This design was run with modified .lib files in place of the original ASAP7 PDK's. Gate delays, capacitances and power were changed (see the excerpt below), so these are not the results of the original ASAP7. The PDK's .lef, .gds and wire RC files are unchanged.

File: src/rtl/butterfly_pair_stage.sv
// Radix-2 butterfly stage: pops sample pairs (A then B) from a FIFO read port
// and presents sum = A+B, diff = A-B on a valid/ready output with a pair counter.
module butterfly_pair_stage #(
  parameter int DATA_WIDTH = 8,
  parameter int CNT_WIDTH  = 4
) (
  input  logic                  clk,
  input  logic                  rst,
  input  logic [DATA_WIDTH-1:0] fifo_data,
  input  logic                  fifo_empty,
  output logic                  fifo_re,
  input  logic                  flush,
  output logic [DATA_WIDTH:0]   out_sum,
  output logic [DATA_WIDTH:0]   out_diff,
  output logic                  out_valid,
  input  logic                  out_ready,
  output logic [CNT_WIDTH-1:0]  pair_cnt,
  output logic [1:0]            dbg_state
);

  // Output handshake: a result transfers at a posedge where out_valid && out_ready.
  // out_sum/out_diff/out_valid hold stable while out_valid && !out_ready.
  typedef enum logic [1:0] {
    ST_WAIT_A = 2'd0,
    ST_WAIT_B = 2'd1,
    ST_OUT    = 2'd2
  } state_t;

  localparam logic [CNT_WIDTH-1:0] CNT_ONE = CNT_WIDTH'(1);

  state_t                state_q;
  logic [DATA_WIDTH-1:0] a_q;
  logic [DATA_WIDTH:0]   sum_q;
  logic [DATA_WIDTH:0]   diff_q;
  logic                  valid_q;
  logic [CNT_WIDTH-1:0]  cnt_q;

  logic [DATA_WIDTH:0]   a_ext;
  logic [DATA_WIDTH:0]   b_ext;
  logic [DATA_WIDTH:0]   sum_d;
  logic [DATA_WIDTH:0]   diff_d;
  logic                  handshake;

  // One extra bit of headroom makes both results exact for any signed pair.
  assign a_ext     = {a_q[DATA_WIDTH-1], a_q};
  assign b_ext     = {fifo_data[DATA_WIDTH-1], fifo_data};
  assign sum_d     = a_ext + b_ext;
  assign diff_d    = a_ext - b_ext;
  assign handshake = valid_q && out_ready;

  // The FIFO head is undefined while empty, so a pop is never requested then.
  always_comb begin
    fifo_re = 1'b0;
    if (rst && !fifo_empty && !flush) begin
      case (state_q)
        ST_WAIT_A: fifo_re = 1'b1;
        ST_WAIT_B: fifo_re = 1'b1;
        ST_OUT:    fifo_re = out_ready;
        default:   fifo_re = 1'b0;
      endcase
    end
  end

  always_ff @(posedge clk) begin
    if (!rst) begin
      state_q <= ST_WAIT_A;
      a_q     <= '0;
      sum_q   <= '0;
      diff_q  <= '0;
      valid_q <= 1'b0;
      cnt_q   <= '0;
    end else begin
      case (state_q)
        ST_WAIT_A: begin
          if (fifo_re) begin
            a_q     <= fifo_data;
            state_q <= ST_WAIT_B;
          end
        end
        ST_WAIT_B: begin
          if (fifo_re) begin
            sum_q   <= sum_d;
            diff_q  <= diff_d;
            valid_q <= 1'b1;
            state_q <= ST_OUT;
          end else if (flush) begin
            a_q     <= '0;
            state_q <= ST_WAIT_A;
          end
        end
        ST_OUT: begin
          // A pop here is the next pair's A, overlapping the handshake.
          if (handshake) begin
            cnt_q   <= cnt_q + CNT_ONE;
            valid_q <= 1'b0;
            if (fifo_re) begin
              a_q     <= fifo_data;
              state_q <= ST_WAIT_B;
            end else begin
              state_q <= ST_WAIT_A;
            end
          end
        end
        default: begin
          valid_q <= 1'b0;
          state_q <= ST_WAIT_A;
        end
      endcase
    end
  end

  assign out_sum   = sum_q;
  assign out_diff  = diff_q;
  assign out_valid = valid_q;
  assign pair_cnt  = cnt_q;
  assign dbg_state = state_q;

endmodule

File: config.mk
export PLATFORM = asap7
export DESIGN_NAME = butterfly_pair_stage
export DESIGN_NICKNAME = d
export VERILOG_FILES = /design/src/rtl/butterfly_pair_stage.sv
export SDC_FILE = /design/constraint.sdc
export NUM_CORES = 1
export LEC_CHECK = 0
export BUFFER_PORTS_ARGS = -buffer_cell BUFx4_ASAP7_75t_R
export CORE_MARGIN = 0.75
export CORE_UTILIZATION = 57
export CORNER = TC
export DETAILED_ROUTE_END_ITERATION = 12
export GPL_ROUTABILITY_DRIVEN = 0
export PLACE_DENSITY = 0.82
export SYNTH_ARGS = -nofsm -noshare
export SYNTH_HDL_FRONTEND = slang
export SYNTH_SLANG_ARGS = --single-unit
export TC_NLDM_LIB_FILES = /design/modified/asap7sc7p5t_AO_RVT_TT_nldm_211120.lib /design/modified/asap7sc7p5t_INVBUF_RVT_TT_nldm_220122.lib /design/modified/asap7sc7p5t_OA_RVT_TT_nldm_211120.lib /design/modified/asap7sc7p5t_SIMPLE_RVT_TT_nldm_211120.lib /design/modified/asap7sc7p5t_SEQ_RVT_TT_nldm_220123.lib
File: constraint.sdc
# times in ps, capacitances in fF
create_clock -name clk -period 300 [get_ports clk]
set_input_delay 60 -clock clk [delete_from_list [all_inputs] [get_ports clk]]
set_output_delay 60 -clock clk [all_outputs]
set_load 5 [all_outputs]
File: asap7_excerpts/config.mk
# Excerpt of asap7/config.mk
# The design's config.mk overrides what is set with ?=.
export DONT_USE_CELLS          = *x1p*_ASAP7* *xp*_ASAP7*
export DONT_USE_CELLS          += SDF* ICG*
export MIN_ROUTING_LAYER       ?= M2
export MIN_CLK_ROUTING_LAYER   ?= M4
export MAX_ROUTING_LAYER       ?= M7
File: asap7_excerpts/tech.lef
# Excerpt of asap7/lef/asap7_tech_1x_201209.lef
LAYER M2
  TYPE ROUTING ;
  DIRECTION HORIZONTAL ;
  WIDTH 0.018 ;
  PITCH 0.045 0.036 ;
END M2
LAYER M3
  TYPE ROUTING ;
  DIRECTION VERTICAL ;
  PITCH 0.036 ;
  WIDTH 0.018 ;
END M3
LAYER M4
  TYPE ROUTING ;
  DIRECTION HORIZONTAL ;
  PITCH 0.048 ;
  WIDTH 0.024 ;
END M4
LAYER M5
  TYPE ROUTING ;
  DIRECTION VERTICAL ;
  PITCH 0.048 ;
  WIDTH 0.024 ;
END M5
LAYER M6
  TYPE ROUTING ;
  DIRECTION HORIZONTAL ;
  PITCH 0.064 ;
  WIDTH 0.032 ;
END M6
LAYER M7
  TYPE ROUTING ;
  DIRECTION VERTICAL ;
  PITCH 0.064 ;
  WIDTH 0.032 ;
  TYPE ROUTING ;
  DIRECTION VERTICAL ;
END M7
# Excerpt of asap7/lef/asap7sc7p5t_28_R_1x_220121a.lef
SITE asap7sc7p5t
  CLASS CORE ;
  SIZE 0.054 BY 0.270 ;
END asap7sc7p5t
File: asap7_excerpts/setRC.tcl
# Excerpt of asap7/setRC.tcl
# kohm/um and fF/um, for estimates until the routed wires are extracted.
set_layer_rc -layer M2 -resistance 4.62311E-02 -capacitance 1.84542E-01
set_layer_rc -layer M3 -resistance 3.63251E-02 -capacitance 1.53955E-01
set_layer_rc -layer M4 -resistance 2.03083E-02 -capacitance 1.89434E-01
set_layer_rc -layer M5 -resistance 1.93005E-02 -capacitance 1.71593E-01
set_layer_rc -layer M6 -resistance 1.18619E-02 -capacitance 1.76146E-01
set_layer_rc -layer M7 -resistance 1.25311E-02 -capacitance 1.47030E-01
set_wire_rc -signal -resistance 3.23151E-02 -capacitance 1.73323E-01
set_wire_rc -clock -resistance 5.13971E-02 -capacitance 1.44549E-01
File: asap7_excerpts/modified/cells.lib
/* modified .lib (not the original values) */
/* An excerpt, not the whole library; the values are the modified ones that the flow read. It holds,
   for a selection of cell families, the type with the most instances after synthesis (run 1). Some
   cells of the worst setup path after layout (run 1) are included. Delay tables are given for some
   arcs of that path, cut to the rows and columns near its slews and loads. Where several tables fit
   an arc's edges, the slowest sets its delay; tables that set no delay on this path are left out.
   The other tables are samples, cut to their first index points. All files have the units and
   conditions of the first. Other cells, attributes and tables are omitted. */
/* /design/modified/asap7sc7p5t_AO_RVT_TT_nldm_211120.lib (modified) */
library (asap7sc7p5t_AO_RVT_TT_nldm_211120) {
  delay_model : table_lookup;
  capacitive_load_unit (1,ff);
  leakage_power_unit : "1pW";
  time_unit : "1ps";
  voltage_unit : "1V";
  nom_voltage : 0.7;
  lu_table_template (delay_template_7x7_x1) {
    variable_1 : input_net_transition;
    variable_2 : total_output_net_capacitance;
  }
  cell (AO21x1_ASAP7_75t_R) {
    area : 0.08748;
    leakage_power () {
      value : 72.7998;
    }
    pin (Y) {
      direction : output;
      function : "(A1 * A2) + (B)";
      max_capacitance : 46.08;
    }
    pin (A1) {
      direction : input;
      capacitance : 0.67279;
      rise_capacitance : 0.67279;
      fall_capacitance : 0.66245;
    }
    pin (A2) {
      direction : input;
      capacitance : 0.689724;
      rise_capacitance : 0.689724;
      fall_capacitance : 0.689228;
    }
    pin (B) {
      direction : input;
      capacitance : 0.690592;
      rise_capacitance : 0.683057;
      fall_capacitance : 0.690592;
    }
  }
  cell (AOI21x1_ASAP7_75t_R) {
    area : 0.11664;
    pin (Y) {
      direction : output;
      function : "(!A1 * !B) + (!A2 * !B)";
      max_capacitance : 23.04;
      timing () {
        related_pin : "B";
        timing_sense : negative_unate;
        timing_type : combinational;
        when : "(A1 * !A2)";
        cell_rise (delay_template_7x7_x1) {
          index_1 ("5, 10");
          index_2 ("0.36, 0.72, 1.44");
          values ( \
            "4.92911, 5.75462, 7.37503", \
            "5.77063, 6.5823, 8.23211" \
          );
        }
      }
    }
    pin (A1) {
      direction : input;
      capacitance : 1.34615;
      rise_capacitance : 1.32958;
      fall_capacitance : 1.34615;
    }
    pin (A2) {
      direction : input;
      capacitance : 1.16558;
      rise_capacitance : 1.16558;
      fall_capacitance : 1.16458;
    }
    pin (B) {
      direction : input;
      capacitance : 1.37259;
      rise_capacitance : 1.37259;
      fall_capacitance : 1.3702;
    }
  }
}
/* /design/modified/asap7sc7p5t_INVBUF_RVT_TT_nldm_220122.lib (modified) */
library (asap7sc7p5t_INVBUF_RVT_TT_nldm_211120) {
  lu_table_template (delay_template_7x7_x1) {
    variable_1 : input_net_transition;
    variable_2 : total_output_net_capacitance;
  }
  power_lut_template (power_template_7x7_x1) {
    variable_1 : input_transition_time;
    variable_2 : total_output_net_capacitance;
  }
  cell (BUFx2_ASAP7_75t_R) {
    area : 0.0729;
    leakage_power () {
      value : 125.512;
    }
    pin (Y) {
      direction : output;
      function : "A";
      max_capacitance : 92.16;
      timing () {
        related_pin : "A";
        timing_sense : positive_unate;
        timing_type : combinational;
        cell_rise (delay_template_7x7_x1) {
          index_1 ("5, 10");
          index_2 ("1.44, 2.88");
          values ( \
            "10.969, 13.1166", \
            "12.1204, 14.2229" \
          );
        }
      }
    }
    pin (A) {
      direction : input;
      capacitance : 0.641135;
      rise_capacitance : 0.641135;
      fall_capacitance : 0.641076;
    }
  }
  cell (INVx1_ASAP7_75t_R) {
    area : 0.04374;
    leakage_power () {
      value : 28.6489;
    }
    pin (Y) {
      direction : output;
      function : "!A";
      max_capacitance : 46.08;
      timing () {
        related_pin : "A";
        timing_sense : negative_unate;
        timing_type : combinational;
        cell_rise (delay_template_7x7_x1) {
          index_1 ("5, 10");
          index_2 ("0.72, 1.44");
          values ( \
            "4.07522, 5.80634", \
            "5.13262, 6.85338" \
          );
        }
      }
      internal_power () {
        related_pin : "A";
        rise_power (power_template_7x7_x1) {
          index_1 ("5, 10, 20");
          index_2 ("0.72, 1.44, 2.88");
          values ( \
            "0.165343, 0.16967, 0.172592", \
            "0.158082, 0.162164, 0.163414", \
            "0.155536, 0.158116, 0.163245" \
          );
        }
      }
    }
    pin (A) {
      direction : input;
      capacitance : 0.551736;
      rise_capacitance : 0.551736;
      fall_capacitance : 0.551486;
    }
  }
}
/* /design/modified/asap7sc7p5t_OA_RVT_TT_nldm_211120.lib (modified) */
library (asap7sc7p5t_OA_RVT_TT_nldm_211120) {
  lu_table_template (delay_template_7x7_x1) {
    variable_1 : input_net_transition;
    variable_2 : total_output_net_capacitance;
  }
  power_lut_template (power_template_7x7_x1) {
    variable_1 : input_transition_time;
    variable_2 : total_output_net_capacitance;
  }
  cell (OA21x2_ASAP7_75t_R) {
    area : 0.10206;
    leakage_power () {
      value : 172.487;
    }
    pin (Y) {
      direction : output;
      function : "(A1 * B) + (A2 * B)";
      max_capacitance : 92.16;
      timing () {
        related_pin : "A2";
        timing_sense : positive_unate;
        timing_type : combinational;
        cell_fall (delay_template_7x7_x1) {
          index_1 ("5, 10, 20");
          index_2 ("1.44, 2.88");
          values ( \
            "19.4747, 22.3064", \
            "20.5925, 23.4334", \
            "23.176, 26.0158" \
          );
        }
      }
      internal_power () {
        related_pin : "B";
        when : "(!A1 * A2)";
        rise_power (power_template_7x7_x1) {
          index_1 ("5, 10, 20");
          index_2 ("1.44, 2.88, 5.76");
          values ( \
            "0.291774, 0.305874, 0.32018", \
            "0.285554, 0.299229, 0.3139", \
            "0.278525, 0.284855, 0.300789" \
          );
        }
      }
    }
    pin (A1) {
      direction : input;
      capacitance : 0.676714;
      rise_capacitance : 0.667517;
      fall_capacitance : 0.676714;
    }
    pin (A2) {
      direction : input;
      capacitance : 0.713567;
      rise_capacitance : 0.712387;
      fall_capacitance : 0.713567;
    }
    pin (B) {
      direction : input;
      capacitance : 0.698638;
      rise_capacitance : 0.698638;
      fall_capacitance : 0.689435;
    }
  }
  cell (OA31x2_ASAP7_75t_R) {
    area : 0.2187;
    pin (Y) {
      direction : output;
      function : "(A1 * B1) + (A2 * B1) + (A3 * B1)";
      max_capacitance : 92.16;
      timing () {
        related_pin : "A2";
        timing_sense : positive_unate;
        timing_type : combinational;
        cell_fall (delay_template_7x7_x1) {
          index_1 ("10, 20");
          index_2 ("1.44, 2.88");
          values ( \
            "20.6173, 23.5176", \
            "22.6194, 25.5147" \
          );
        }
      }
    }
    pin (A1) {
      direction : input;
      capacitance : 1.07574;
      rise_capacitance : 1.05599;
      fall_capacitance : 1.07574;
    }
    pin (A2) {
      direction : input;
      capacitance : 1.08131;
      rise_capacitance : 1.06353;
      fall_capacitance : 1.08131;
    }
    pin (A3) {
      direction : input;
      capacitance : 1.29764;
      rise_capacitance : 1.29764;
      fall_capacitance : 1.29585;
    }
    pin (B1) {
      direction : input;
      capacitance : 0.612196;
      rise_capacitance : 0.612196;
      fall_capacitance : 0.60274;
    }
  }
}
/* /design/modified/asap7sc7p5t_SIMPLE_RVT_TT_nldm_211120.lib (modified) */
library (asap7sc7p5t_SIMPLE_RVT_TT_nldm_211120) {
  lu_table_template (delay_template_7x7_x1) {
    variable_1 : input_net_transition;
    variable_2 : total_output_net_capacitance;
  }
  cell (AND2x2_ASAP7_75t_R) {
    area : 0.08748;
    leakage_power () {
      value : 125.82;
    }
    pin (Y) {
      direction : output;
      function : "(A * B)";
      max_capacitance : 92.16;
      timing () {
        related_pin : "A";
        timing_sense : positive_unate;
        timing_type : combinational;
        cell_rise (delay_template_7x7_x1) {
          index_1 ("5, 10");
          index_2 ("1.44, 2.88, 5.76");
          values ( \
            "11.773, 13.9439, 17.7157", \
            "12.5068, 14.6712, 18.4575" \
          );
        }
      }
    }
    pin (A) {
      direction : input;
      capacitance : 0.536492;
      rise_capacitance : 0.536492;
      fall_capacitance : 0.521814;
    }
    pin (B) {
      direction : input;
      capacitance : 0.584217;
      rise_capacitance : 0.583888;
      fall_capacitance : 0.584217;
    }
  }
  cell (FAx1_ASAP7_75t_R) {
    area : 0.20412;
    pin (CON) {
      direction : output;
      function : "(!A * !B) + (!A * !CI) + (!B * !CI)";
      max_capacitance : 46.08;
    }
    pin (SN) {
      direction : output;
      function : "(A * B * !CI) + (A * !B * CI) + (!A * B * CI) + (!A * !B * !CI)";
      max_capacitance : 46.08;
      timing () {
        related_pin : "CI";
        timing_sense : non_unate;
        timing_type : combinational;
        cell_fall (delay_template_7x7_x1) {
          index_1 ("10, 20");
          index_2 ("0.72, 1.44");
          values ( \
            "33.0791, 45.0816", \
            "35.5997, 47.5872" \
          );
        }
      }
    }
    pin (A) {
      direction : input;
      capacitance : 1.62599;
      rise_capacitance : 1.62273;
      fall_capacitance : 1.62599;
    }
    pin (B) {
      direction : input;
      capacitance : 1.77707;
      rise_capacitance : 1.77632;
      fall_capacitance : 1.77707;
    }
    pin (CI) {
      direction : input;
      capacitance : 1.33007;
      rise_capacitance : 1.32815;
      fall_capacitance : 1.33007;
    }
  }
  cell (MAJx2_ASAP7_75t_R) {
    area : 0.13122;
    leakage_power () {
      value : 92.4213;
    }
    pin (Y) {
      direction : output;
      function : "(A * B) + (A * C) + (B * C)";
      max_capacitance : 92.16;
    }
    pin (A) {
      direction : input;
      capacitance : 0.53188;
      rise_capacitance : 0.531556;
      fall_capacitance : 0.53188;
    }
    pin (B) {
      direction : input;
      capacitance : 1.00366;
      rise_capacitance : 0.995705;
      fall_capacitance : 1.00366;
    }
    pin (C) {
      direction : input;
      capacitance : 0.853519;
      rise_capacitance : 0.853519;
      fall_capacitance : 0.852778;
    }
  }
  cell (NAND2x1_ASAP7_75t_R) {
    area : 0.08748;
    leakage_power () {
      value : 84.849;
    }
    pin (Y) {
      direction : output;
      function : "(!A) + (!B)";
      max_capacitance : 46.08;
      timing () {
        related_pin : "A";
        timing_sense : negative_unate;
        timing_type : combinational;
        cell_rise (delay_template_7x7_x1) {
          index_1 ("20, 40, 80");
          index_2 ("0.72, 1.44");
          values ( \
            "9.45042, 11.2527", \
            "12.7989, 15.1922", \
            "17.5147, 20.9085" \
          );
        }
      }
    }
    pin (A) {
      direction : input;
      capacitance : 1.12881;
      rise_capacitance : 1.12881;
      fall_capacitance : 1.08753;
    }
    pin (B) {
      direction : input;
      capacitance : 1.12898;
      rise_capacitance : 1.12728;
      fall_capacitance : 1.12898;
    }
  }
  cell (NOR2x1_ASAP7_75t_R) {
    area : 0.08748;
    leakage_power () {
      value : 38.5695;
    }
    pin (Y) {
      direction : output;
      function : "(!A * !B)";
      max_capacitance : 46.08;
      timing () {
        related_pin : "A";
        timing_sense : negative_unate;
        timing_type : combinational;
        cell_rise (delay_template_7x7_x1) {
          index_1 ("5, 10");
          index_2 ("0.72, 1.44");
          values ( \
            "5.03291, 6.55435", \
            "5.84828, 7.38173" \
          );
        }
      }
    }
    pin (A) {
      direction : input;
      capacitance : 0.921251;
      rise_capacitance : 0.886644;
      fall_capacitance : 0.921251;
    }
    pin (B) {
      direction : input;
      capacitance : 0.935806;
      rise_capacitance : 0.935806;
      fall_capacitance : 0.933533;
    }
  }
  cell (OR2x2_ASAP7_75t_R) {
    area : 0.08748;
    leakage_power () {
      value : 126.156;
    }
    pin (Y) {
      direction : output;
      function : "(A) + (B)";
      max_capacitance : 92.16;
      timing () {
        related_pin : "A";
        timing_sense : positive_unate;
        timing_type : combinational;
        cell_rise (delay_template_7x7_x1) {
          index_1 ("5, 10");
          index_2 ("1.44, 2.88, 5.76");
          values ( \
            "14.7652, 17.4575, 22.2737", \
            "16.173, 18.8781, 23.6965" \
          );
        }
      }
    }
    pin (A) {
      direction : input;
      capacitance : 0.633396;
      rise_capacitance : 0.619322;
      fall_capacitance : 0.633396;
    }
    pin (B) {
      direction : input;
      capacitance : 0.650955;
      rise_capacitance : 0.650955;
      fall_capacitance : 0.649449;
    }
  }
  cell (XNOR2x2_ASAP7_75t_R) {
    area : 0.16038;
    leakage_power () {
      value : 203.422;
    }
    pin (Y) {
      direction : output;
      function : "(A * B) + (!A * !B)";
      max_capacitance : 92.16;
      timing () {
        related_pin : "A";
        timing_sense : positive_unate;
        timing_type : combinational;
        when : "B";
        cell_rise (delay_template_7x7_x1) {
          index_1 ("5, 10, 20");
          index_2 ("1.44, 2.88, 5.76");
          values ( \
            "19.2159, 22.4589, 28.0281", \
            "20.2291, 23.4716, 29.0419", \
            "22.2018, 25.4336, 30.9832" \
          );
        }
      }
    }
    pin (A) {
      direction : input;
      capacitance : 1.06019;
      rise_capacitance : 1.05555;
      fall_capacitance : 1.06019;
    }
    pin (B) {
      direction : input;
      capacitance : 1.02498;
      rise_capacitance : 1.02498;
      fall_capacitance : 0.910989;
    }
  }
}
/* /design/modified/asap7sc7p5t_SEQ_RVT_TT_nldm_220123.lib (modified) */
library (asap7sc7p5t_SEQ_RVT_TT_nldm_220123) {
  lu_table_template (delay_template_7x7) {
    variable_1 : input_net_transition;
    variable_2 : total_output_net_capacitance;
  }
  power_lut_template (passive_power_template_7x1) {
    variable_1 : input_transition_time;
  }
  cell (DFFHQNx1_ASAP7_75t_R) {
    area : 0.2916;
    leakage_power () {
      value : 140.14;
    }
    pin (QN) {
      direction : output;
      function : "IQN";
      max_capacitance : 46.08;
      timing () {
        related_pin : "CLK";
        timing_sense : non_unate;
        timing_type : rising_edge;
        cell_fall (delay_template_7x7) {
          index_1 ("10, 20, 40");
          index_2 ("2.88, 5.76");
          values ( \
            "37.0167, 44.597", \
            "39.0121, 46.5943", \
            "42.4451, 50.0285" \
          );
        }
      }
    }
    pin (CLK) {
      direction : input;
      capacitance : 0.41302;
      rise_capacitance : 0.412786;
      fall_capacitance : 0.41302;
      internal_power () {
        when : "(!D * !QN)";
        fall_power (passive_power_template_7x1) {
          index_1 ("5, 10");
          values ( \
            "0.941093, 0.935464" \
          );
        }
      }
    }
    pin (D) {
      direction : input;
      capacitance : 0.486175;
      rise_capacitance : 0.486175;
      fall_capacitance : 0.483464;
    }
    ff (IQN,IQNN) {
      clocked_on : "CLK";
      next_state : "!D";
    }
  }
}
# results with the modified .lib
=== Word-level counts from Yosys, hierarchy flattened ===
Index checks and enable logic that the tools add are counted.

* Flip-flop bits (word level): 33
* Output and inout port bits: 26
* Logic and storage cells: 47
* Bits of input ports: 13

* Multiplexer cells: 16
* Reductions and logical operators: 13
* Bitwise logic cells: 1
* Add/subtract/negate cells: 3
* Equality and inequality tests: 8

{| class="wikitable"
|+ Operators with widths
! cell !! count
|-
| $mux 8 || 4
|-
| $pmux 8 s3 || 1
|-
| $ne 2x2->1 const B || 5
|-
| $add 8x8->9 || 1
|-
| $sub 8x8->9 || 1
|-
| $mux 2 || 4
|-
| $pmux 2 s3 || 1
|-
| $reduce_and 3->1 || 2
|-
| $add 4x1->4 const B || 1
|-
| $mux 1 || 4
|-
| $reduce_and 2->1 || 2
|-
| $reduce_and 4->1 || 1
|-
| $logic_and 1x1->1 || 3
|-
| $ne 3x3->1 const B || 1
|-
| $pmux 1 s3 || 1
|-
| $reduce_bool 3->1 || 1
|-
| $eq 2x1->1 const B || 1
|-
| $eq 2x2->1 const B || 1
|-
| $logic_not 1->1 || 2
|-
| $logic_not 2->1 || 1
|-
| $pmux 1 s2 || 1
|-
| $reduce_or 2->1 || 1
|-
| $not 1->1 || 1
|}

=== Logic depth before layout (Yosys ltp) ===
Gate-level depths: netlist (run 1).

* Depth after elaboration: 7
* Gate-level depth with buffers: 9
* Depth with buffers taken out: 9

=== Least setup slack after synthesis (run 1) ===
Ideal clock, no wire load.

* Path type: input to register
* Start: in fifo_data[2]
* End: reg diff_q[7] (netlist: out_diff[7])
* Stages: 9
* Setup time: 10.7 ps
* Arrival time: 257.7 ps
* Required time: 289.3 ps
* Setup slack: 31.6 ps
* Path buffers: 1
* Path through: BUFx2 OR2x2 OA31x2 OA221x2 OA21x2 AOI21x1 FAx1 NAND2x1 OA211x2

* Cells in the longest elaborated chain, start to end: 1

{| class="wikitable"
|+ RTL lines
! what !! RTL line !! source
|-
| start: declaration || 9 || <nowiki>input logic [DATA_WIDTH-1:0] fifo_data,</nowiki>
|-
| $sub 8x8->9 || 48 || <nowiki>assign diff_d = a_ext - b_ext;</nowiki>
|-
| end signal: assignment || 83 || <nowiki>diff_q <= diff_d;</nowiki>
|-
| end: declaration || 34 || <nowiki>logic [DATA_WIDTH:0] diff_q;</nowiki>
|}

No other way between the ends.
A chain may end at the register's enable or synchronous reset.

=== Final worst setup path (run 1) ===
* Start: reg a_q[0]
* End: reg diff_q[7] (netlist: out_diff[7])

* Cells in the longest elaborated chain, start to end: 1

{| class="wikitable"
|+ RTL lines
! what !! RTL line !! source
|-
| start: declaration || 32 || <nowiki>logic [DATA_WIDTH-1:0] a_q;</nowiki>
|-
| start signal: assignment || 76 || <nowiki>a_q <= fifo_data;</nowiki>
|-
| start signal: assignment || 97 || <nowiki>a_q <= fifo_data;</nowiki>
|-
| $sub 8x8->9 || 48 ||
|}

No other way between the ends.

=== Use of the excerpt's cells after synthesis (run 1) ===
{| class="wikitable"
|+ Cells by type
! cell type !! count !! total area (sq um)
|-
| INVx1 || 41 || 1.793
|-
| DFFHQNx1 || 32 || 9.331
|-
| OA21x2 || 20 || 2.041
|-
| AND2x2 || 18 || 1.575
|-
| NAND2x1 || 18 || 1.575
|-
| XNOR2x2 || 11 || 1.764
|-
| NOR2x1 || 10 || 0.875
|-
| BUFx2 || 10 || 0.729
|-
| OR2x2 || 9 || 0.787
|-
| MAJx2 || 6 || 0.787
|-
| AO21x1 || 6 || 0.525
|-
| FAx1 || 3 || 0.612
|-
| OA31x2 || 1 || 0.219
|-
| AOI21x1 || 1 || 0.117
|-
| other types (20) || 50 || 6.328
|-
| all cells || 236 || 29.058
|}

=== Slew, load and delay along the final worst setup path (run 1) ===
With extracted wires. A load is pins plus wire; the timer also models wire resistance, so a delay can differ from the table's value at that load.

* Path type: register to register
* Clock arrival at the launching flip-flop: 31.8 ps

{| class="wikitable"
|+ Arcs
! cell type !! pins !! transitions !! input wire delay (ps) !! slew at the input (ps) !! fanout !! load capacitance (fF) !! cell delay (ps) !! arrival at the output (ps)
|-
| DFFHQNx1 || CLK->QN || rise->fall || 0.0 || 18.7 || 5 || 3.98 || 41.5 || 73.3
|-
| OA211x2 || C->Y || fall->fall || 0.3 || 26.6 || 3 || 3.11 || 40.3 || 113.9
|-
| OA31x2 || A2->Y || fall->fall || 0.2 || 17.6 || 2 || 2.07 || 23.3 || 137.4
|-
| OA221x2 || B2->Y || fall->fall || 0.2 || 13.0 || 3 || 3.86 || 32.8 || 170.4
|-
| OA21x2 || A2->Y || fall->fall || 0.3 || 18.6 || 1 || 1.39 || 22.7 || 193.5
|-
| AOI21x1 || B->Y || fall->rise || 0.1 || 9.1 || 1 || 1.40 || 8.0 || 201.5
|-
| FAx1 || CI->SN || rise->fall || 0.1 || 11.3 || 1 || 1.13 || 40.1 || 241.6
|-
| NAND2x1 || A->Y || fall->rise || 0.1 || 33.1 || 1 || 0.56 || 11.2 || 252.9
|-
| OA211x2 || B->Y || rise->rise || 0.0 || 13.4 || 1 || 0.60 || 21.8 || 274.7
|}

* Arrival time: 274.7 ps
* Required time: 323.1 ps
* Setup slack: 48.4 ps

# results with the modified .lib
==> summary.txt, run 1 <==
# port buffers: 38
# hold bufs at CTS: 0
Vias per cell: 6.02
Avg WL per Cell: 1.36 µm
Initial Util: 58.1%
Filler cell count: 286
WL M2: 198 µm
Final-report hold violation count: 0
WS Path Type: register to register
Critical path data required time: 323 ps
GR Overflow Total: 0
I/O Pins: 39
GR Util All Layers: 7.81%
Worst ir drop on vdd: 0.00215 V
Multi-input gate area: 17.0 µm²
Crit path capture type: register
Main area contributors after synthesis: DFFHQNx1 32%, OA21x2 7.0%, INVx1 6.2%
Root buf cell: BUFx2
Mapped Cells: 236
Max-slew violation count: 0
N_diodes: 0
CTS tree: built
Post-CTS Setup Inserts: 0
Final worst path period share: 83.9%
Setup crit start kind: register
Seq cells post-synth: 32
Share of the synthesized area in the top cell type: 32.1%
Leak Pwr: 27.8 nW
Mean post-synth cell area: 0.123 µm²
Synthesized area: 29.1 µm²
Core Region: 50.0 µm²
CTS Buf Count: 5
CTS max path bufs: 2
Area grow syn2layout: 18.5%
H-tree depth: 2
WP data arrival: 275 ps
HP Class: register to register
CTS clk-pin slew, worst paths: 19 ps
FP Rows: 26
HPWL Detailed: 344 µm
Largest net degree at the start of global routing: 34
Vias in the first global route: 1826
Fin crit period: 252 ps
Outcome: finished clean
Post-CTS sizing: 0
Unrepaired setup endpoints after global routing: no
Clk Latency, worst-skew pair: 32 ps
DRT antenna net count: 0
Setup Skew: 2.95 ps
Synth unique cells: 34
# nets final: 287
Clock sink total: 32
Layout cell share with drive strength beyond 1: 50.0%
Remaining DRCs: 0
Synthesized Nets: 252
Cell area after layout: 34.4 µm²
Slew headroom: 68.1%
Yosys warnings: 1
Sequential area share after synthesis: 32.1%
1st-iter DRT viols: 43
Max cap viols: 0
FF-to-FF setup slack: 48 ps
Worst Path Max Fanout: 5
Chip width: 8.64 µm
Die area: 74.6 µm²
DR WL M4: 33 µm
Pwr dens: 10600 nW/µm²
Setup tns final: 0 ps
Routed via count: 1949
FF/Latch Area: 9.33 µm²
Least-Margin Pin Slew: 102 ps
WL final: 441 µm
Largest area contributor in the netlist: DFFHQNx1
Fmax: 3970 MHz
WL M3: 192 µm
DP Area: 33.7 µm²
Detailed Routing Iterations Pass 1: 4
First-pass GRT wire length: 770 µm
Final Setup Violations: 0
Height of the chip: 8.64 µm
## state kept, by name, summed over array words and instances, names as in the netlist
name / cells
out_sum: 9
a_q: 8
out_diff: 8
pair_cnt: 4
dbg_state: 2
out_valid: 1
## worst paths after layout
| path | start | endpoint | cells past startpoint |
|---|---|---|---|
| worst max-delay path | a_q[0] | out_diff[7] | 8 |
| worst min-delay path | pair_cnt[0] | pair_cnt[0] | 2 |
| worst max register to register | a_q[0] | out_diff[7] | 8 |
| worst min register to register | pair_cnt[0] | pair_cnt[0] | 2 |
## placed cells by master (no fill, tap or decap), drive strengths merged
cell	netlist	layout
AO221	2	2
OR4	2	2
OA31	1	1
AO32	1	1
AOI221	1	1
OA21	20	20
OA211	14	14
OAI21	2	2
INV	41	41
AO31	1	1
AND3	7	7
FA	3	3
NAND3	2	2
XNOR2	13	13
AND2	18	18
OR2	9	9
AO21	6	6
OR5	1	1
AO222	1	1
OA221	1	1
MAJ	7	7
OR3	3	3
BUF	12	48
AND4	1	1
DFFHQN	32	32
NAND2	18	18
AO22	1	1
AOI21	1	1
XOR2	4	4
NOR2	11	11
## synthesized netlist by cell type (all sizes together)
master and instances:
OA211 14, FA 3, OR3 3, OA21 20, AOI21 1, NAND3 2
AND2 18, AO21 6, XOR2 4, AO22 1, BUF 12, AND3 7
AO32 1, OA31 1, OA221 1, AND4 1, DFFHQN 32, NAND2 18
OR2 9, AOI221 1, NOR2 11, OR5 1, AO221 2, OAI21 2
OR4 2, XNOR2 13, MAJ 7, INV 41, AO31 1, AO222 1
## cell type report
class / count / share of cell area [%]
Clock buffer: 8 / 2.07
Inverter: 41 / 5.21
Multi-Input combinational cell: 151 / 49.4
Sequential cell: 32 / 27.1
Tap cell: 52 / 4.40
Timing Repair Buffer: 40 / 11.8
## metrics by stage
stage          hold slack [ps]  utilization [%]  worst slack (ps)  instances  power, W
6_report                  40.3             68.8              48.4        324  0.000364
5_1_grt                   41.4             68.8              36.9        324  0.000372
4_1_cts                   40.5             68.8              48.6        324  0.000366
3_5_place_dp              40.4             67.4              15.0        316  0.000280
3_3_place_gp              40.0             67.4              17.5        316  0.000280
2_1_floorplan             39.0                -              31.6        236  0.000269
## per-layer routing
| layer | global-route usage, % | vias to the layer above | share of wire, % |
|---|---|---|---|
| M1 | - | 827 | - |
| M2 | 18.5 | 1004 | 45 |
| M3 | 13.7 | 90 | 44 |
| M4 | 2.89 | 28 | 7.5 |
| M5 | 3.26 | 0 | 3.9 |
| M6 | 0 | 0 | 0 |
| M7 | 0 | - | 0 |
## worst max-delay path, cell delays in order (launching register included)
cell	delay, ps
DFFHQNx1	42
OA211x2	40
OA31x2	23
OA221x2	33
OA21x2	23
AOI21x1	8
FAx1	40
NAND2x1	11
OA211x2	22
## power breakdown
| group | total, W | switching (W) | internal (W) |
|---|---|---|---|
| Sequential | 0.000214 | 0.00000251 | 0.000212 |
| Combinational | 0.0000585 | 0.0000253 | 0.0000332 |
| Clock | 0.0000913 | 0.0000403 | 0.0000511 |
## kinds of logic after synthesis
kind of cell,share of synthesized area [%]
XOR/XNOR,9.48
AO/OA/AOI/OAI,21.2
adder cells (fa/ha/maj),5.32
AND/OR/NAND/NOR,22.6
buffers and inverters,9.28
flip-flops,32.1
No activity file was read; power rests on OpenSTA's default activity.
==> run 2: changes to the inputs <==
--- a/config.mk
+++ b/config.mk
@@ -7,11 +7,11 @@
 export LEC_CHECK = 0
 export BUFFER_PORTS_ARGS = -buffer_cell BUFx4_ASAP7_75t_R
 export CORE_MARGIN = 0.75
-export CORE_UTILIZATION = 57
+export CORE_UTILIZATION = 51
 export CORNER = TC
 export DETAILED_ROUTE_END_ITERATION = 12
 export GPL_ROUTABILITY_DRIVEN = 0
-export PLACE_DENSITY = 0.82
+export PLACE_DENSITY = 0.78
 export SYNTH_ARGS = -nofsm -noshare
 export SYNTH_HDL_FRONTEND = slang
 export SYNTH_SLANG_ARGS = --single-unit
==> constraint.sdc (replaced) <==
# times in ps, capacitances in fF
create_clock -name clk -period 210 [get_ports clk]
set_input_delay 42 -clock clk [delete_from_list [all_inputs] [get_ports clk]]
set_output_delay 42 -clock clk [all_outputs]
set_load 5 [all_outputs]
# results with the modified .lib
==> run 2 against run 1 <==
Effect of this change: the flow now finishes with violations (setup timing); power is 40% higher; clock skew is 0.73 ps lower; combinational power increased by 76%; worst setup slack worse by 65 ps; critical path depth stayed put; critical path type unchanged; critical endpoint unchanged.
==> summary.txt, run 2 (same netlist as run 1, synthesis figures left out) <==
Final worst path period share: 108%
CTS max path bufs: 2
Clock sink total: 32
DRT antenna net count: 0
Setup Skew: 2.22 ps
PnR worst setup slack: -17.0 ps
Unrepaired setup endpoints after global routing: yes
Remaining DRCs: 0
Pwr dens: 13700 nW/µm²
Vias in the first global route: 1948
I/O Pins: 39
Fin crit period: 227 ps
Critical path data required time: 234 ps
CTS Buf Count: 5
Height of the chip: 9.05 µm
Failing checks: setup timing
H-tree depth: 2
Clk Latency, worst-skew pair: 31 ps
HPWL Detailed: 391 µm
FF/Latch Area: 9.33 µm²
Outcome: finished with violations
Vias per cell: 5.99
Fmax: 4410 MHz
Chip width: 9.05 µm
CTS tree: built
WL final: 500 µm
Least-Margin Pin Slew: 55.1 ps
Initial Util: 53.1%
FP Rows: 27
1st-iter DRT viols: 45
Max-slew violation count: 0
GR Overflow Total: 0
Setup crit start kind: register
Worst Path Max Fanout: 2
Layout cell share with drive strength beyond 1: 56.3%
# nets final: 320
Area grow syn2layout: 28.3%
Min Hold Slack: 32.4 ps
Filler cell count: 306
Core Region: 54.7 µm²
Detailed Routing Iterations Pass 1: 3
GR Util All Layers: 8.18%
PnR Total Power: 0.000511 W
Die area: 81.9 µm²
Crit path capture type: register
N_diodes: 0
Max cap viols: 0
Multi-input gate area: 17.1 µm²
CTS clk-pin slew, worst paths: 18 ps
# hold bufs at CTS: 0
WS Path Type: register to register
Largest net degree at the start of global routing: 22
Final-report hold violation count: 0
Leak Pwr: 32.3 nW
# port buffers: 38
Root buf cell: BUFx2
HP Class: input pin to register
Worst ir drop on vdd: 0.00348 V
Final Setup Violations: 3
Max reg flops: 9
Setup tns final: -35.8 ps
Avg WL per Cell: 1.40 µm
Final core utilization: 68.2%
Routed via count: 2143
First-pass GRT wire length: 827 µm
Most frequent cells in the layout: 39 x INVx1, 38 x BUFx4, 35 x BUFx3
Slew headroom: 82.8%
WP data arrival: 251 ps
Commonest non-fill, non-tap cell in the layout: INVx1
## run 2: changes by cell type in the layout (fill, tap and decap cells not counted), sizes merged
cell / change
BUF: +31
INV: +1
## run 2: per-stage QoR
stage	setup slack, ps	area (µm²)	instances
after floorplan	-36.1	29.3	236
after global placement	-42.3	36.4	348
after detailed placement	-44.2	36.4	348
after CTS	-17.1	37.0	355
after global routing	-26.8	37.3	358
final	-17.0	37.3	358
## run 2: routing by layer
layer	routed length (µm)	up-vias	global-route usage, %
M7	0	-	0
M5	21	0	3.15
M2	210	1116	20.3
M3	224	108	14.5
M6	0	0	0
M1	-	891	-
M4	43	28	2.28
## run 2: power by group
group	switching, W	internal, W
clock	0.0000556	0.0000476
combinational	0.0000407	0.0000619
sequential	0.00000261	0.000303
## run 2: final timing paths
kind,startpoint,end,slack (ps),cells after the start
setup / recovery,a_q[0],out_diff[7],-17,8
hold / removal,rst,pair_cnt[0],32,2
setup reg to reg,a_q[0],out_diff[7],-17,8
hold reg to reg,out_sum[5],out_sum[5],41,3
## run 2: cell type report
type                    count  share of cell area, %
repair buffers             73                   18.6
multi-input cells         151                   45.8
clock buffers               6                   1.29
inverters                  41                   4.93
clock inverters             1                  0.117
well taps                  54                   4.22
flip-flops and latches     32                   25.0
## run 2: repair_timing
action,in CTS,in global routing
endpoints found under the hold margin,0,0
setup buffers,0,3
pin swaps,6,9
setup endpoints to repair,4,4
resized for setup,1,1
## run 2: worst max-delay path, cell delays in order, from the launching register on
cell	delay [ps]
DFFHQNx1	34
OA211x2	33
OA31x2	23
OA221x2	28
OA21x2	21
AOI21x1	8
FAx1	41
NAND2x1	9
OA211x2	21
==> run 3: changes to the inputs <==
--- a/config.mk
+++ b/config.mk
@@ -12,6 +12,7 @@
 export DETAILED_ROUTE_END_ITERATION = 12
 export GPL_ROUTABILITY_DRIVEN = 0
 export PLACE_DENSITY = 0.78
+export SETUP_SLACK_MARGIN = 2.0
 export SYNTH_ARGS = -nofsm -noshare
 export SYNTH_HDL_FRONTEND = slang
 export SYNTH_SLANG_ARGS = --single-unit
# results with the modified .lib
==> run 3 against run 2 <==
Effect of this change: the run still ends with setup timing unresolved; maximum frequency hardly changed; register-to-register slack hardly changed; sequential power hardly changed; global-route usage hardly changed; non-clock buffer count stayed put; sequential share of layout area stayed put; worst setup slack worse by 0.10 ps; combinational power hardly changed; utilization stayed put; die area stayed put; wire length is 0.40% lower; cell count stayed put; critical path type unchanged; critical endpoint unchanged; largest cell class unchanged; largest power group unchanged.
==> summary.txt, run 3 (same netlist as run 1, synthesis figures left out) <==
Outcome: finished with violations
Failing checks: setup timing
PnR worst setup slack: -17.1 ps
Worst Reg-to-Reg Cells: 8
Logic pwr share: 20.1%
WL M2: 207 µm
Delay-heaviest family, CP: compound AO/OA/AOI/OAI gates
Post-Layout Cell Count: 358
Detailed Routing Iterations Pass 1: 3
Final-report hold violation count: 0
WS Path Type: register to register
Largest net degree at the start of global routing: 22
Routed via count: 2126
CTS tree: built
Setup crit start kind: register
Int Pwr: 0.000412 W
Multi-input gate area: 17.1 µm²
Number of cells on the critical path: 8
Initial Util: 53.1%
Cells after DPL: 348
Seq pwr share: 59.7%
Worst Path Max Fanout: 2
Core Region: 54.7 µm²
Vias per cell: 5.94
Max-slew violation count: 0
First-pass GRT wire length: 828 µm
Fin crit period: 227 ps
H-tree depth: 2
Root buf cell: BUFx2
HP Class: input pin to register
Max cap viols: 0
PnR Total Power: 0.000511 W
Die area: 81.9 µm²
Switching Power: 0.0000990 W
1st-iter DRT viols: 43
DP Area: 36.4 µm²
Unrepaired setup endpoints after global routing: yes
Worst ir drop on vdd: 0.00348 V
N_diodes: 0
Layout cell share with drive strength beyond 1: 56.3%
Max reg flops: 9
Most numerous cell on the critical path: OA211x2
I/O Pins: 39
FP Rows: 27
WL M3: 224 µm
Fmax: 4400 MHz
CTS max path bufs: 2
Least-Margin Pin Slew: 55.2 ps
Slowest-stage cell, CP: FAx1
Final Setup Violations: 3
Vias in the first global route: 1951
Crit path capture type: register
WP data arrival: 251 ps
Area grow syn2layout: 28.3%
Setup Skew: 2.19 ps
FF/Latch Area: 9.33 µm²
# nets final: 320
Cell Chain, Critical Path: OA211x2 > OA31x2 > OA221x2 > OA21x2 > AOI21x1 > FAx1 > NAND2x1 > OA211x2
Final worst path period share: 108%
Avg WL per Cell: 1.39 µm
Clock sink total: 32
Filler cell count: 305
WL final: 498 µm
Clk network pwr share: 20.2%
Height of the chip: 9.05 µm
Commonest non-fill, non-tap cell in the layout: INVx1
DR WL M4: 45 µm
Slew headroom: 82.7%
Clk Latency, worst-skew pair: 32 ps
Most frequent cells in the layout: 39 x INVx1, 38 x BUFx4, 35 x BUFx3
Switching Fraction: 19.4%
GR Overflow Total: 0
# port buffers: 38
Hold path depth: 2
Leak Pwr: 32.3 nW
GR Util All Layers: 8.21%
CTS clk-pin slew, worst paths: 18 ps
Worst path buffer plus inverter count: 0
# hold bufs at CTS: 0
Max incr delay on CP: 41 ps
Remaining DRCs: 0
Pwr dens: 13700 nW/µm²
Pre-CTS WS: -44.2 ps
HPWL Detailed: 391 µm
DRT antenna net count: 0
Chip width: 9.05 µm
Critical path data required time: 234 ps
Cell area after layout: 37.3 µm²
CTS Buf Count: 5
## run 3: cell counts in the layout (fill, tap and decap cells not counted)
No cell type changed its count.
## run 3: power groups by stage
stage	registers, W	clock network (W)	logic, W
floorplan	0.000316	0	0.0000696
global placement	0.000316	0	0.000101
detailed placement	0.000316	0	0.000101
CTS	0.000306	0.000105	0.000102
global route	0.000305	0.000110	0.000107
finish	0.000305	0.000103	0.000103
## run 3: area by class of cell
class	instances	share of cell area, %
sequential	32	25.0
tap	54	4.22
timing repair buffer	73	18.6
multi-input combinational	151	45.8
clock inverter	1	0.117
clock buffer	6	1.29
inverter	41	4.93
## run 3: metrics by stage
stage	TNS, ps	util, %	hold slack, ps
floorplan	-64.8	-	39.0
finish	-35.3	68.2	32.3
CTS	-33.5	67.7	31.3
detailed placement	-136	66.6	40.9
global route	-67.9	68.2	30.0
global placement	-133	66.6	40.4
## run 3: per-layer routing
layer,global-route usage (%),share of wire (%),vias up
M6,0,0,0
M5,3.15,4.2,0
M1,-,-,891
M4,2.49,9.0,28
M7,0,0,-
M3,14.5,45,112
M2,20.2,42,1095
## run 3: repair_timing
item | in CTS | in global routing
pin swaps | 5 | 9
resized for setup | 0 | 2
setup endpoints to repair | 4 | 4
setup buffers | 1 | 2
## run 3: final timing paths
path              startpoint           to  slack, ps
setup / recovery      a_q[0]  out_diff[7]        -17
hold / removal           rst  pair_cnt[0]         32
setup reg to reg      a_q[0]  out_diff[7]        -17
hold reg to reg   out_sum[5]   out_sum[5]         41
